File: src/rtl/tt_um_hoene_frame_controller_pkg.sv
// Shared definitions for the smart-LED receive-path frame controller.
package tt_um_hoene_frame_controller_pkg;

   // Frame sequencing states
   typedef enum logic [1:0] {
      ST_IDLE    = 2'd0,
      ST_RECEIVE = 2'd1,
      ST_FORWARD = 2'd2,
      ST_ERROR   = 2'd3
   } state_t;

   // Default geometry: RGB 8:8:8 colour word, 64-clock inter-frame gap
   localparam int DEF_DATA_BITS   = 24;
   localparam int DEF_IDLE_CYCLES = 64;
   localparam int DEF_CNT_W       = 7;

endpackage

File: src/rtl/tt_um_hoene_idle_timer.sv
// Saturating idle counter: cleared by each bit event, flags the end of a frame
// when IDLE_CYCLES clocks have passed without one.
module tt_um_hoene_idle_timer #(
   parameter int CNT_W       = 7,
   parameter int IDLE_CYCLES = 64
) (
   input  logic clk,
   input  logic rst,
   input  logic clear,
   output logic timeout
);

   localparam logic [CNT_W-1:0] CNT_LAST = CNT_W'(IDLE_CYCLES - 1);
   localparam logic [CNT_W-1:0] CNT_SAT  = CNT_W'(IDLE_CYCLES);

   logic [CNT_W-1:0] count_reg;

   // Count bit-free clocks, holding at IDLE_CYCLES so the timeout fires once
   always_ff @(posedge clk) begin
      if (rst)
         count_reg <= '0;
      else if (clear)
         count_reg <= '0;
      else if (count_reg != CNT_SAT)
         count_reg <= count_reg + 1'b1;
   end

   // A bit event in the same cycle always cancels the timeout
   assign timeout = (count_reg == CNT_LAST) && !clear;

endmodule

File: src/rtl/tt_um_hoene_frame_controller.sv
// Frames the decoded bit stream of one smart LED: keeps the first DATA_BITS
// bits as the local colour and forwards the rest down the chain.
module tt_um_hoene_frame_controller
   import tt_um_hoene_frame_controller_pkg::*;
#(
   parameter int DATA_BITS   = DEF_DATA_BITS,
   parameter int IDLE_CYCLES = DEF_IDLE_CYCLES,
   parameter int CNT_W       = DEF_CNT_W
) (
   input  logic                 clk,
   input  logic                 rst,
   input  logic                 dec_data,
   input  logic                 dec_clk,
   input  logic                 dec_error,
   output logic [DATA_BITS-1:0] color,
   output logic                 color_valid,
   output logic                 fwd_enable,
   output logic                 fwd_data,
   output logic                 fwd_strobe,
   output logic                 busy,
   output logic                 frame_error
);

   localparam logic [CNT_W-1:0] LAST_BIT = CNT_W'(DATA_BITS - 1);
   localparam logic [CNT_W-1:0] ALL_BITS = CNT_W'(DATA_BITS);

   state_t                 state_reg, state_next;
   logic                   dec_clk_q;
   logic [DATA_BITS-2:0]   shadow_reg, shadow_next;
   logic [CNT_W-1:0]       bit_cnt_reg, bit_cnt_next;
   logic [DATA_BITS-1:0]   color_reg, color_next;
   logic                   color_valid_reg, color_valid_next;
   logic                   fwd_enable_reg, fwd_enable_next;
   logic                   fwd_data_reg, fwd_data_next;
   logic                   fwd_strobe_reg, fwd_strobe_next;
   logic                   busy_reg, busy_next;
   logic                   frame_error_reg, frame_error_next;
   logic                   bit_event;
   logic                   timeout;

   assign bit_event = dec_clk & ~dec_clk_q;

   tt_um_hoene_idle_timer #(
      .CNT_W       (CNT_W),
      .IDLE_CYCLES (IDLE_CYCLES)
   ) u_idle_timer (
      .clk     (clk),
      .rst     (rst),
      .clear   (bit_event),
      .timeout (timeout)
   );

   // State, datapath and output registers
   always_ff @(posedge clk) begin
      if (rst) begin
         state_reg       <= ST_IDLE;
         dec_clk_q       <= 1'b0;
         shadow_reg      <= '0;
         bit_cnt_reg     <= '0;
         color_reg       <= '0;
         color_valid_reg <= 1'b0;
         fwd_enable_reg  <= 1'b0;
         fwd_data_reg    <= 1'b0;
         fwd_strobe_reg  <= 1'b0;
         busy_reg        <= 1'b0;
         frame_error_reg <= 1'b0;
      end else begin
         state_reg       <= state_next;
         dec_clk_q       <= dec_clk;
         shadow_reg      <= shadow_next;
         bit_cnt_reg     <= bit_cnt_next;
         color_reg       <= color_next;
         color_valid_reg <= color_valid_next;
         fwd_enable_reg  <= fwd_enable_next;
         fwd_data_reg    <= fwd_data_next;
         fwd_strobe_reg  <= fwd_strobe_next;
         busy_reg        <= busy_next;
         frame_error_reg <= frame_error_next;
      end
   end

   // Next-state logic; decoder error outranks a bit event, which outranks timeout
   always_comb begin
      state_next       = state_reg;
      shadow_next      = shadow_reg;
      bit_cnt_next     = bit_cnt_reg;
      color_next       = color_reg;
      color_valid_next = 1'b0;
      fwd_data_next    = fwd_data_reg;
      fwd_strobe_next  = 1'b0;
      frame_error_next = frame_error_reg;

      case (state_reg)
         ST_IDLE: begin
            // dec_error is meaningless between frames and is ignored here
            if (bit_event) begin
               shadow_next      = {{(DATA_BITS-2){1'b0}}, dec_data};
               bit_cnt_next     = CNT_W'(1);
               frame_error_next = 1'b0;
               state_next       = ST_RECEIVE;
            end
         end
         ST_RECEIVE: begin
            if (dec_error) begin
               shadow_next      = '0;
               bit_cnt_next     = '0;
               frame_error_next = 1'b1;
               state_next       = ST_ERROR;
            end else if (bit_event) begin
               if (bit_cnt_reg == LAST_BIT) begin
                  color_next       = {shadow_reg, dec_data};
                  color_valid_next = 1'b1;
                  bit_cnt_next     = ALL_BITS;
                  state_next       = ST_FORWARD;
               end else begin
                  shadow_next  = {shadow_reg[DATA_BITS-3:0], dec_data};
                  bit_cnt_next = bit_cnt_reg + 1'b1;
               end
            end else if (timeout) begin
               // Truncated frame: drop the partial word, keep the old colour
               shadow_next      = '0;
               bit_cnt_next     = '0;
               frame_error_next = 1'b1;
               state_next       = ST_IDLE;
            end
         end
         ST_FORWARD: begin
            if (dec_error) begin
               shadow_next      = '0;
               bit_cnt_next     = '0;
               frame_error_next = 1'b1;
               state_next       = ST_ERROR;
            end else if (bit_event) begin
               fwd_data_next   = dec_data;
               fwd_strobe_next = 1'b1;
            end else if (timeout) begin
               bit_cnt_next = '0;
               state_next   = ST_IDLE;
            end
         end
         default: begin
            // ST_ERROR: swallow the rest of the frame until the line goes quiet
            if (timeout)
               state_next = ST_IDLE;
         end
      endcase

      fwd_enable_next = (state_next == ST_FORWARD);
      busy_next       = (state_next != ST_IDLE);
   end

   assign color       = color_reg;
   assign color_valid = color_valid_reg;
   assign fwd_enable  = fwd_enable_reg;
   assign fwd_data    = fwd_data_reg;
   assign fwd_strobe  = fwd_strobe_reg;
   assign busy        = busy_reg;
   assign frame_error = frame_error_reg;

endmodule

File: config.mk
export PLATFORM = asap7
export DESIGN_NAME = tt_um_hoene_frame_controller
export DESIGN_NICKNAME = d
export VERILOG_FILES = /design/src/rtl/tt_um_hoene_frame_controller_pkg.sv /design/src/rtl/tt_um_hoene_idle_timer.sv /design/src/rtl/tt_um_hoene_frame_controller.sv
export SDC_FILE = /design/constraint.sdc
export NUM_CORES = 1
export LEC_CHECK = 0
export BUFFER_PORTS_ARGS = -buffer_cell BUFx3_ASAP7_75t_R
export CORE_ASPECT_RATIO = 2
export CORE_MARGIN = 2.5
export CORE_UTILIZATION = 40
export CORNER = TC
export DETAILED_ROUTE_END_ITERATION = 8
export PLACE_DENSITY = 0.68
export SYNTH_ARGS = -nofsm -noshare
export SYNTH_HDL_FRONTEND = slang
export SYNTH_SLANG_ARGS = --single-unit
File: constraint.sdc
# times in ps, capacitances in fF
create_clock -name clk -period 350 [get_ports clk]
set_input_delay 105 -clock clk [delete_from_list [all_inputs] [get_ports clk]]
set_output_delay 105 -clock clk [all_outputs]
set_load 10 [all_outputs]
* Word level (Yosys, flattened, before mapping) *
Cells that the tools add are included.

word-level totals
  logic and storage cells = 77
  bits in registers = 70

cells by class
  bitwise gates (word level) = 6
  reductions and logical operators = 13
  equal/unequal tests = 13
  multiplexer cells = 31
  $add $sub $neg = 2

operators with widths
  kind                 count
  $mux 23              6
  $pmux 23 s3          1
  $mux 7               7
  $pmux 7 s3           1
  $add 7x1->7 const B  2
  $mux 2               7
  $reduce_and 5->1     2
  $ne 3x3->1 const B   3
  $eq 7x5->1 const B   1
  $eq 7x6->1 const B   1
  $mux 1               7
  $ne 7x7->1 const B   1
  $pmux 2 s3           1
  $reduce_and 3->1     2
  $not 1->1            5
  $eq 2x2->1 const B   2
  $ne 4x3->1 const B   1
  $ne 4x4->1 const B   1
  $reduce_and 4->1     1
  $reduce_or 4->1      1
  $pmux 1 s3           1
  $reduce_bool 3->1    1
  $reduce_or 3->1      1
  $eq 2x1->1 const B   1
  other kinds (8)      8

* Depth between registers and ports, before layout *
Gate-level depths: netlist of the first run.

  word-level depth = 9
  mapped depth = 8
  gate-level depth less buffers = 5

* Hierarchy *
Synthesis of the first run repeated with hierarchy kept, for this count alone.

second synthesis, totals
  cell total of the unflattened synthesis = 360
  area, all modules = 47.093 sq um

by module, submodules not included
  module                        area an instance (sq um)  cells an instance  times used
  tt_um_hoene_frame_controller  42.603                    328                1
  tt_um_hoene_idle_timer        4.491                     32                 1

* Worst setup path before layout of the first run *
OpenSTA, ideal clock, no wires.

  path kind = input -> register
  start point = in dec_clk
  end point = reg fwd_enable_reg, in the netlist fwd_enable
  setup slack = 27.8 ps
  data arrival time = 302.0 ps
  stages = 6
  buffers on the path = 1
  cell sequence = AND2x2 BUFx6f OR4x2 OA211x2 AOI211x1 AND3x2

on the way
  longest elaborated chain between the ends = 8
  elaborated cells on any way between the ends = 11
  those cells by class = eq/ne: 1; mux: 7; bitwise: 1; reduce/logical: 2

ends and longest elaborated chain
  item                              line                                                                                                           RTL
  start: declaration                tt_um_hoene_frame_controller.sv:13                                                                             input logic dec_clk,
  $and 1x1->1 (*)                   tt_um_hoene_frame_controller.sv:41                                                                             assign bit_event = dec_clk & ~dec_clk_q;
  $logic_not 1->1                   tt_um_hoene_idle_timer.sv:29                                                                                   assign timeout = (count_reg == CNT_LAST) && !clear;
  $logic_and 1x1->1                 tt_um_hoene_idle_timer.sv:29
  $mux 2                            tt_um_hoene_frame_controller.sv:119, tt_um_hoene_frame_controller.sv:136, tt_um_hoene_frame_controller.sv:143
  $mux 2, on equally long branches  tt_um_hoene_frame_controller.sv:133, tt_um_hoene_frame_controller.sv:109
  $mux 2, on equally long branches  tt_um_hoene_frame_controller.sv:128, tt_um_hoene_frame_controller.sv:104
  $pmux 2 s3 (*)                    tt_um_hoene_frame_controller.sv:93                                                                             case (state_reg)
  $eq 2x2->1 (*)                    tt_um_hoene_frame_controller.sv:148                                                                            fwd_enable_next = (state_next == ST_FORWARD);
  end signal: assignment            tt_um_hoene_frame_controller.sv:74                                                                             fwd_enable_reg <= fwd_enable_next;
  end: declaration                  tt_um_hoene_frame_controller.sv:33                                                                             logic fwd_enable_reg, fwd_enable_next;

Every way passes the cells marked *; elsewhere a longest branch is shown, timed or not.
A chain may end at the register's enable or synchronous reset.

* Worst setup path in the final report of the first run *
  start point = reg u_idle_timer.count_reg[3]
  end point = reg shadow_reg[8]

on the way
  longest elaborated chain between the ends = 4

ends and longest elaborated chain
  item                               line                                RTL
  start: declaration                 tt_um_hoene_idle_timer.sv:16        logic [CNT_W-1:0] count_reg;
  start signal: assignment           tt_um_hoene_idle_timer.sv:25        count_reg <= count_reg + 1'b1;
  $eq 7x6->1                         tt_um_hoene_idle_timer.sv:29
  $logic_and 1x1->1                  tt_um_hoene_idle_timer.sv:29
  $ne 4x3->1 (no source line)        n/a
  $reduce_and 5->1 (no source line)  n/a
  end signal: assignment             tt_um_hoene_frame_controller.sv:70  shadow_reg <= shadow_next;
  end: declaration                   tt_um_hoene_frame_controller.sv:29  logic [DATA_BITS-2:0] shadow_reg, shadow_next;

Every way passes these cells.

==> summary.md, run 1 <==
| Metric | Value |
|---|---|
| DP Area | 53.4 um2 |
| IO Pins | 35 |
| GPL Wtd Cong | 0.528 |
| Min-delay src | rst |
| Max reg flops | 24 |
| Static leakage | 54.5 nW |
| CTS tree | done |
| Clock Sinks | 70 |
| M4 routed WL | 60 um |
| RSZ-0062 raised after global routing | false |
| Final Cell Area | 55.6 um2 |
| Ys flop type | DFFHQNx1 |
| Dominant cell type by area after synthesis | DFFHQNx1 |
| Mapped cell area | 47.4 um2 |
| M2 wire length | 298 um |
| WS Path Type | flip-flop to flip-flop |
| Die ar. | 259 um2 |
| Die Width | 12.7 um |
| Final Skew | 4.12 ps |
| Slew Limit Fails | 0 |
| Worst EP required | 400 ps |
| Ys Warns | 1 |
| Cells after Synth | 358 |
| Synth async-reset ratio | 0% |
| Max Fclk | 3080 MHz |
| Startpoint types | flip-flop |
| Num CTS Buffers | 9 |
| Syn Nets | 363 |
| Overall routing resource usage | 4.25% |
| Largest vdd supply drop | 2.47 mV |
| Final WL | 895 um |
| Global-route wire length before repair | 1440 um |
| CP Cell Sequence | OR5x1 > OA31x2 > AO22x2 > BUFx3 > OR4x1 > OAI21x1 |
| Crit path capture type | flip-flop |
| Cts hold-fix bufs | 0 |
| Via Count | 3141 |
| Seq/Total Area, Yosys | 43.1% |
| Layout Area Growth over Synthesis | 17.4% |
| Placed Cells | 498 |
| Status | finished, final reports clean |
| Kind of cell adding the most delay to the critical path | simple AND/OR/NAND/NOR gates |
| Row count | 56 |
| Clock Tree Buf Depth | 2 |
| Post-Route Utilization | 48.3% |
| Slew @ Worst Pin | 93.5 ps |
| 1st-pass router iterations | 3 |
| Final setup TNS | 0 ps |
| Remaining antenna violation count after routing | 0 |
| Setup violators final | 0 |
| Final hold violations | 0 |
| Crit share post-route | 92.7% |
| DRT iter0 DRCs | 65 |
| Root buf cell | BUFx4 |
| Layout cell share with drive strength beyond 1 | 35.1% |
| Die Height | 20.4 um |
| Number of port buffers | 34 |
| Synth cell types | 38 |
| WP data arrival | 375 ps |
| RR Startpoint | u_idle_timer.count_reg[3] |
| Max-cap viol count | 0 |
| Syn Area/Cell | 0.132 um2 |
| Worst Path Buf+Inv | 1 |
| DRC Markers | 0 |
| Clk Latency, worst-skew pair | 64 ps |
| Total congestion overflow | 0 |
| Vias in the first global route | 3032 |
| Critical path's largest stage delay | 71 ps |
| #FFs+latches synth | 70 |
| Worst hold path class | input port to flip-flop |
| Critical Path Start | u_idle_timer.count_reg[3] |
| Clock slew at reported path FFs | 26 ps |
| Slew Limit Headroom | 70.8% |
| Core Region | 115 um2 |
| Final Total Pwr | 523 uW |
| WL M3 | 503 um |
| Final cell count without fillers | 514 |
| Wirelength per Cell | 1.74 um |
| Final min period | 324 ps |
| Synth area leaders | DFFHQNx1 (43%), NAND2x1 (7.4%), OA211x2 (6.6%) |
| Vias per inst | 6.11 |
| H-tree levels | 3 |
| Pwr dens | 9400 nW/um2 |
| Largest net degree at the start of global routing | 47 |
| Post-CTS Setup Bufs | 0 |
| CP max-delay cell | OR5x1 |
| # resized after CTS | 0 |
| Post-synth top area share | 43.1% |
| Effective utilization at floorplan | 41.2% |
| Peak fanout along the critical path | 23 |
| Final net count | 402 |
| N_diodes | 0 |
| Detailed Place HPWL | 664 um |
cells in the mapped netlist (2+ instances only):
cell type / count
DFFHQNx1: 70
INVx1: 41
NAND2x1: 40
OA211x2: 27
OAI21x1: 27
OR2x2: 24
OR4x1: 24
AO21x1: 14
BUFx2: 14
AND3x1: 11
OR3x1: 10
AND2x2: 9
BUFx3: 7
AOI211x1: 4
AOI21x1: 4
AO32x1: 3
NOR2x1: 3
OR5x1: 3
AND4x1: 2
BUFx4f: 2
OA21x2: 2
where the power goes:
group	total, mW	switching [mW]	leakage (nW)	internal (mW)
clock	0.208	0.0956	3.06	0.112
combinational	0.0704	0.0457	36.1	0.0247
sequential	0.245	0.00326	15.4	0.241
layout by cell type (no fill, tap or decap), drive strengths merged, types with 2 or more instances in the layout:
cell type  Yosys  routed
AND2           9       9
OAI21         27      27
OR2           25      25
BUF           24      64
AO32           3       3
AND4           3       3
AND3          12      12
OA211         27      27
OA21           2       2
NOR2           4       4
DFFHQN        70      70
NAND2         40      40
OR3           10      10
INV           41      45
OR5            3       3
AOI211         4       4
AOI21          4       4
AO21          14      14
OR4           25      25
per-layer routing:
layer	track usage, %	part of all wire, %	up-vias
M5	1.51	3.7	0
M3	9.82	56	84
M7	0	0	-
M1	-	-	1315
M2	7.17	33	1707
M4	1.95	6.7	35
M6	0	0	0
logic make-up after synthesis:
logic type	share of synthesized area, %
buffers and inverters	8.03
xor gates and xnor gates	0.677
AOI/OAI and AO/OA	21.8
and+or+nand+nor	26.4
DFF	43.1
path summary, 6_finish.rpt:
| kind | to | slack, ps | cells past startpoint |
|---|---|---|---|
| min | busy | 57 | 2 |
| max | shadow_reg[8] | 26 | 6 |
| max reg2reg | shadow_reg[8] | 26 | 6 |
| min reg2reg | frame_error | 58 | 1 |
cell type report:
| cell class | count | area, um2 |
|---|---|---|
| clock buffer | 12 | 1.87 |
| clock inverter | 4 | 0.394 |
| fill | 613 | 59.5 |
| inverter | 41 | 1.79 |
| multi-input combinational | 223 | 23.2 |
| sequential | 70 | 20.4 |
| tap | 112 | 3.27 |
| timing repair buffer | 52 | 4.72 |
worst reg2reg max path, delay by kind of cell (launching register included):
| family | cells | stage delay (ps) |
|---|---|---|
| DFF | 1 | 66 |
| AOI/OAI and AO/OA | 3 | 87 |
| buffers and inverters | 1 | 37 |
| and+or+nand+nor | 2 | 121 |
metrics by stage:
stage / setup slack [ps] / hold WS (ps)
after CTS: 25.3 / 57.9
final: 25.5 / 57.3
after detailed placement: 14.7 / 59.4
after floorplan: 27.8 / 56.5
after global placement: 17.1 / 58.9
after global routing: 17.6 / 55.1
Note: power is estimated with default switching activity, not from simulation.
==> run 2, diff against run 1 <==
--- a/config.mk
+++ b/config.mk
@@ -12,6 +12,7 @@
 export CORNER = TC
 export DETAILED_ROUTE_END_ITERATION = 8
 export PLACE_DENSITY = 0.68
+export REMOVE_ABC_BUFFERS = 1
 export SYNTH_ARGS = -nofsm -noshare
 export SYNTH_HDL_FRONTEND = slang
 export SYNTH_SLANG_ARGS = --single-unit
==> constraint.sdc (replaced) <==
# times in ps, capacitances in fF
create_clock -name clk -period 415 [get_ports clk]
set_input_delay 124.5 -clock clk [delete_from_list [all_inputs] [get_ports clk]]
set_output_delay 124.5 -clock clk [all_outputs]
set_load 10 [all_outputs]
==> run 2 against run 1 <==
Net effect: sequential share of layout area rose by 1.1 points; sequential power down 15%; die area stayed put; setup slack better by 57 ps; final cell count down 2.1%; cell area down 2.8%; critical path depth unchanged; routed wire length fell by 2.1%; power fell by 25%; critical endpoint is now shadow_reg[11]; largest cell class unchanged; highest routed layer unchanged.
==> summary.md, run 2 (synthesis results as in run 1) <==
| Metric | Value |
|---|---|
| Fill cell count | 602 |
| Final cell count without fillers | 503 |
| Remaining antenna violation count after routing | 0 |
| Slew Limit Headroom | 56.5% |
| Core Region | 115 um2 |
| WL M3 | 489 um |
| Leading cell type in the layout, fill and taps excluded | DFFHQNx1 |
| M2 wire length | 292 um |
| CTS tree | done |
| DRT iter0 DRCs | 58 |
| M4 routed WL | 56 um |
| Die Height | 20.4 um |
| H-tree levels | 3 |
| Slew Limit Fails | 0 |
| Multi-input logic area | 23.2 um2 |
| Die Width | 12.7 um |
| Clock Sinks | 70 |
| Overall routing resource usage | 4.14% |
| Startpoint types | flip-flop |
| Final net count | 393 |
| Most frequent cells in the layout | DFFHQNx1 (70), INVx1 (41), BUFx3 (41), NAND2x1 (40) |
| Detailed Place HPWL | 666 um |
| Num CTS Buffers | 9 |
| Global-route wire length before repair | 1410 um |
| DP Area | 52.5 um2 |
| # resized after CTS | 0 |
| N_diodes | 0 |
| Largest vdd supply drop | 1.63 mV |
| FF-to-FF path depth | 6 |
| Vias per inst | 6.21 |
| Wirelength per Cell | 1.74 um |
| Cts hold-fix bufs | 0 |
| End of the worst hold path | frame_error |
| Static leakage | 52.1 nW |
| Post-CTS Setup Bufs | 0 |
| Final Skew | 4.00 ps |
| Clock slew at reported path FFs | 21 ps |
| Final Cell Area | 54.1 um2 |
| Vias in the first global route | 2956 |
| IO Pins | 35 |
| Effective utilization at floorplan | 41.2% |
| Critical Path Start | u_idle_timer.count_reg[0] |
| Max Fclk | 3010 MHz |
| Max reg flops | 24 |
| Worst hold path class | flip-flop to flip-flop |
| Min-delay src | frame_error |
| Reg area | 20.4 um2 |
| Largest net degree at the start of global routing | 33 |
| 1st-pass router iterations | 3 |
| Root buf cell | BUFx4 |
| Layout Area Growth over Synthesis | 14.1% |
| Final min period | 333 ps |
| Setup violators final | 0 |
| Die ar. | 259 um2 |
| Placed Cells | 489 |
| Clock Tree Buf Depth | 2 |
| DRC Markers | 0 |
| Final WL | 876 um |
| Final Total Pwr | 391 uW |
| Row count | 56 |
| Final hold violations | 0 |
| Crit path capture type | flip-flop |
| Hold Worst Slack | 64.0 ps |
| Capture point of the worst reg-to-reg path | shadow_reg[11] |
| Number of port buffers | 34 |
| Slew @ Worst Pin | 139 ps |
| Max-cap viol count | 0 |
| Layout cell share with drive strength beyond 1 | 33.2% |
| Final setup TNS | 0 ps |
| WS Path Type | flip-flop to flip-flop |
| WP data arrival | 378 ps |
| Status | finished, final reports clean |
| RSZ-0062 raised after global routing | false |
| Pwr dens | 7230 nW/um2 |
| RR Startpoint | u_idle_timer.count_reg[0] |
| Crit share post-route | 80.1% |
| R2R Setup Slk | 82 ps |
| GPL Wtd Cong | 0.519 |
| Hold Path Depth | 1 |
| Clk Latency, worst-skew pair | 62 ps |
| Worst EP required | 460 ps |
| Peak fanout along the critical path | 23 |
| Via Count | 3123 |
| Total congestion overflow | 0 |
run 2: changes by cell type in the layout (fill, tap and decap cells not counted):
cell / change
BUFx10: +1
BUFx24: -2
INVx5: -2
INVx6: -1
BUFx3: -9
INVx3: +2
BUFx2: -1
BUFx6f: +1
run 2: metal layers:
layer	GRT usage [%]	up-vias	part of all wire (%)
M6	0	0	0
M2	7.03	1678	33
M7	0	-	0
M5	1.65	0	4.2
M3	9.66	122	56
M1	-	1295	-
M4	1.58	28	6.4
run 2: how the worst max path moves through the flow:
stage | cells past startpoint | endpoint
after floorplan | 5 | shadow_reg[0]
after global placement | 6 | fwd_enable
after detailed placement | 6 | fwd_enable
after CTS | 6 | shadow_reg[11]
after global routing | 6 | shadow_reg[6]
final | 6 | shadow_reg[11]
run 2: final cells by class:
type                    instances  area share [%]
clock buffers                  11            2.45
clock inverters                 3           0.404
inverters                      41            3.32
multi-input cells             223            42.9
flip-flops and latches         70            37.7
well taps                     112            6.04
repair buffers                 43            7.17
run 2: critical path, cell delays in order (launching register included):
cell      delay (ps)
DFFHQNx1          72
OR5x1             68
OA31x2            41
AO22x2            34
BUFx3             37
OR4x1             48
OAI21x1           10
run 2: metrics by stage:
| step | util (%) | setup slack [ps] |
|---|---|---|
| 4_1_cts | 47.0 | 85.0 |
| 3_3_place_gp | 45.6 | 47.6 |
| 6_report | 47.0 | 82.4 |
| 3_5_place_dp | 45.6 | 45.4 |
| 5_1_grt | 47.0 | 74.5 |
| 2_1_floorplan | - | 21.6 |
run 2: power by group:
group	leakage (nW)	internal (mW)	total, mW	switching [mW]
logic	34.8	0.0163	0.0514	0.0350
clock network	1.92	0.0620	0.131	0.0685
registers	15.4	0.204	0.209	0.00511
total	52.1	0.282	0.391	0.109
==> run 3, diff against run 2 <==
--- a/config.mk
+++ b/config.mk
@@ -11,7 +11,7 @@
 export CORE_UTILIZATION = 40
 export CORNER = TC
 export DETAILED_ROUTE_END_ITERATION = 8
-export PLACE_DENSITY = 0.68
+export PLACE_DENSITY = 0.71
 export REMOVE_ABC_BUFFERS = 1
 export SYNTH_ARGS = -nofsm -noshare
 export SYNTH_HDL_FRONTEND = slang
==> constraint.sdc (replaced) <==
# times in ps, capacitances in fF
create_clock -name clk -period 280 [get_ports clk]
set_input_delay 84 -clock clk [delete_from_list [all_inputs] [get_ports clk]]
set_output_delay 84 -clock clk [all_outputs]
set_load 10 [all_outputs]
==> run 3 against run 2 <==
Net effect: sequential cell count stayed put; non-clock buffer count increased by 34; utilization rose by 3.9 points; power is 78% higher; clock power increased by 120%; global-route usage up 0.17 points; sequential share of layout area decreased by 2.9 points; hold slack got worse by 22 ps; critical endpoint is now fwd_enable; highest routed layer unchanged.
==> summary.md, run 3 (synthesis results as in run 1) <==
| Metric | Value |
|---|---|
| Peak fanout along the critical path | 4 |
| WP data arrival | 325 ps |
| Switch share | 25.1% |
| Slew @ Worst Pin | 98.5 ps |
| Final cell count without fillers | 539 |
| Final min period | 274 ps |
| Via Count | 3235 |
| H-tree levels | 3 |
| Clock Tree Buf Depth | 2 |
| Final Cell Area | 58.6 um2 |
| Max Fclk | 3660 MHz |
| Max reg flops | 24 |
| Setup violators final | 0 |
| Final WL | 886 um |
| DRC Markers | 0 |
| DP Area | 55.9 um2 |
| Layout Area Growth over Synthesis | 23.7% |
| Clock network fraction of total power | 41.3% |
| Clock slew at reported path FFs | 23 ps |
| Detailed Place HPWL | 668 um |
| Num CTS Buffers | 9 |
| Remaining antenna violation count after routing | 0 |
| Number of port buffers | 34 |
| 1st-pass router iterations | 3 |
| Clock Sinks | 70 |
| Die Width | 12.7 um |
| Crit share post-route | 97.7% |
| Final net count | 427 |
| Slew Limit Headroom | 69.2% |
| CTS tree | done |
| Slew Limit Fails | 0 |
| Leading cell type in the layout, fill and taps excluded | DFFHQNx1 |
| GPL Wtd Cong | 0.530 |
| Vias per inst | 6.00 |
| WS Path Type | flip-flop to flip-flop |
| DRT iter0 DRCs | 94 |
| Psw | 175 uW |
| Placed Cells | 522 |
| Seq pwr share | 43.8% |
| Wirelength per Cell | 1.64 um |
| Final setup TNS | 0 ps |
| Root buf cell | BUFx4 |
| Crit path capture type | flip-flop |
| Effective utilization at floorplan | 41.2% |
| Post-Route Utilization | 50.9% |
| Total congestion overflow | 0 |
| Row count | 56 |
| IO Pins | 35 |
| Worst EP required | 331 ps |
| Largest vdd supply drop | 3.65 mV |
| Cts hold-fix bufs | 0 |
| Largest net degree at the start of global routing | 35 |
| Clk Latency, worst-skew pair | 63 ps |
| Core Region | 115 um2 |
| RSZ-0062 raised after global routing | false |
| Final hold violations | 0 |
| Die Height | 20.4 um |
| N_diodes | 0 |
| Layout cell share with drive strength beyond 1 | 39.1% |
| Overall routing resource usage | 4.32% |
| Vias in the first global route | 3129 |
| Most frequent cells in the layout | DFFHQNx1 (69), BUFx3 (66), INVx1 (41), NAND2x1 (40) |
| Combinational Power Share | 14.8% |
| Startpoint types | flip-flop |
| Die ar. | 259 um2 |
| Global-route wire length before repair | 1460 um |
| Worst hold path class | input port to flip-flop |
| Static leakage | 60.0 nW |
| Power Internal | 522 uW |
| Status | finished, final reports clean |
| Pwr dens | 11900 nW/um2 |
| Max-cap viol count | 0 |
| Final Skew | 4.15 ps |
run 3: final cells by class:
cell class | count | area, um2
Fill cell | 598 | 56.5
Multi-Input combinational cell | 223 | 23.2
Sequential cell | 70 | 20.4
Timing Repair Buffer | 77 | 7.38
Tap cell | 112 | 3.27
Clock buffer | 14 | 2.42
Inverter | 41 | 1.79
Clock inverter | 2 | 0.146
run 3: worst paths after layout:
check	from	end	slack [ps]	cells past startpoint
worst max-delay path	u_idle_timer.count_reg[0]	fwd_enable	6	5
worst min-delay path	dec_clk	dec_clk_q	42	2
worst max register to register	u_idle_timer.count_reg[0]	fwd_enable	6	5
worst min register to register	frame_error	frame_error	60	1
run 3: per-stage QoR:
stage          hold slack (ps)  total power, mW  worst slack [ps]
6_report                  42.2            0.697              6.44
5_1_grt                   38.2            0.712             0.115
4_1_cts                   40.2            0.699              4.08
3_5_place_dp              60.2            0.421             -15.2
3_3_place_gp              61.8            0.421             -9.78
2_1_floorplan             55.8            0.380             -72.9
run 3: layer usage:
layer	global-route usage, %	vias up	part of all wire, %	wire [um]
M6	0	0	0	0
M5	1.87	0	4.2	37
M4	1.64	40	7.2	64
M7	0	-	0	0
M3	9.68	133	55	486
M1	-	1365	-	-
M2	7.65	1697	34	298
run 3: power groups by stage:
stage	Combinational [mW]	Sequential (mW)	Clock, mW
after floorplan	0.0591	0.321	0
after detailed placement	0.103	0.318	0
after CTS	0.104	0.306	0.290
after global placement	0.103	0.318	0
after global routing	0.108	0.306	0.298
final	0.103	0.305	0.288
run 3: worst max-delay path, cell delays in order (launching register included):
cell	delay [ps]
DFFHQNx1	55
OR5x1	59
OR4x2	56
OA211x2	41
AOI211x1	19
AND3x2	31
run 3: timing repair:
item / CTS / global route
cloned: 0 / 0
resized for setup: 1 / 0
setup buffers: 0 / 1
pin swaps: 0 / 1
setup endpoints to repair: 18 / 41
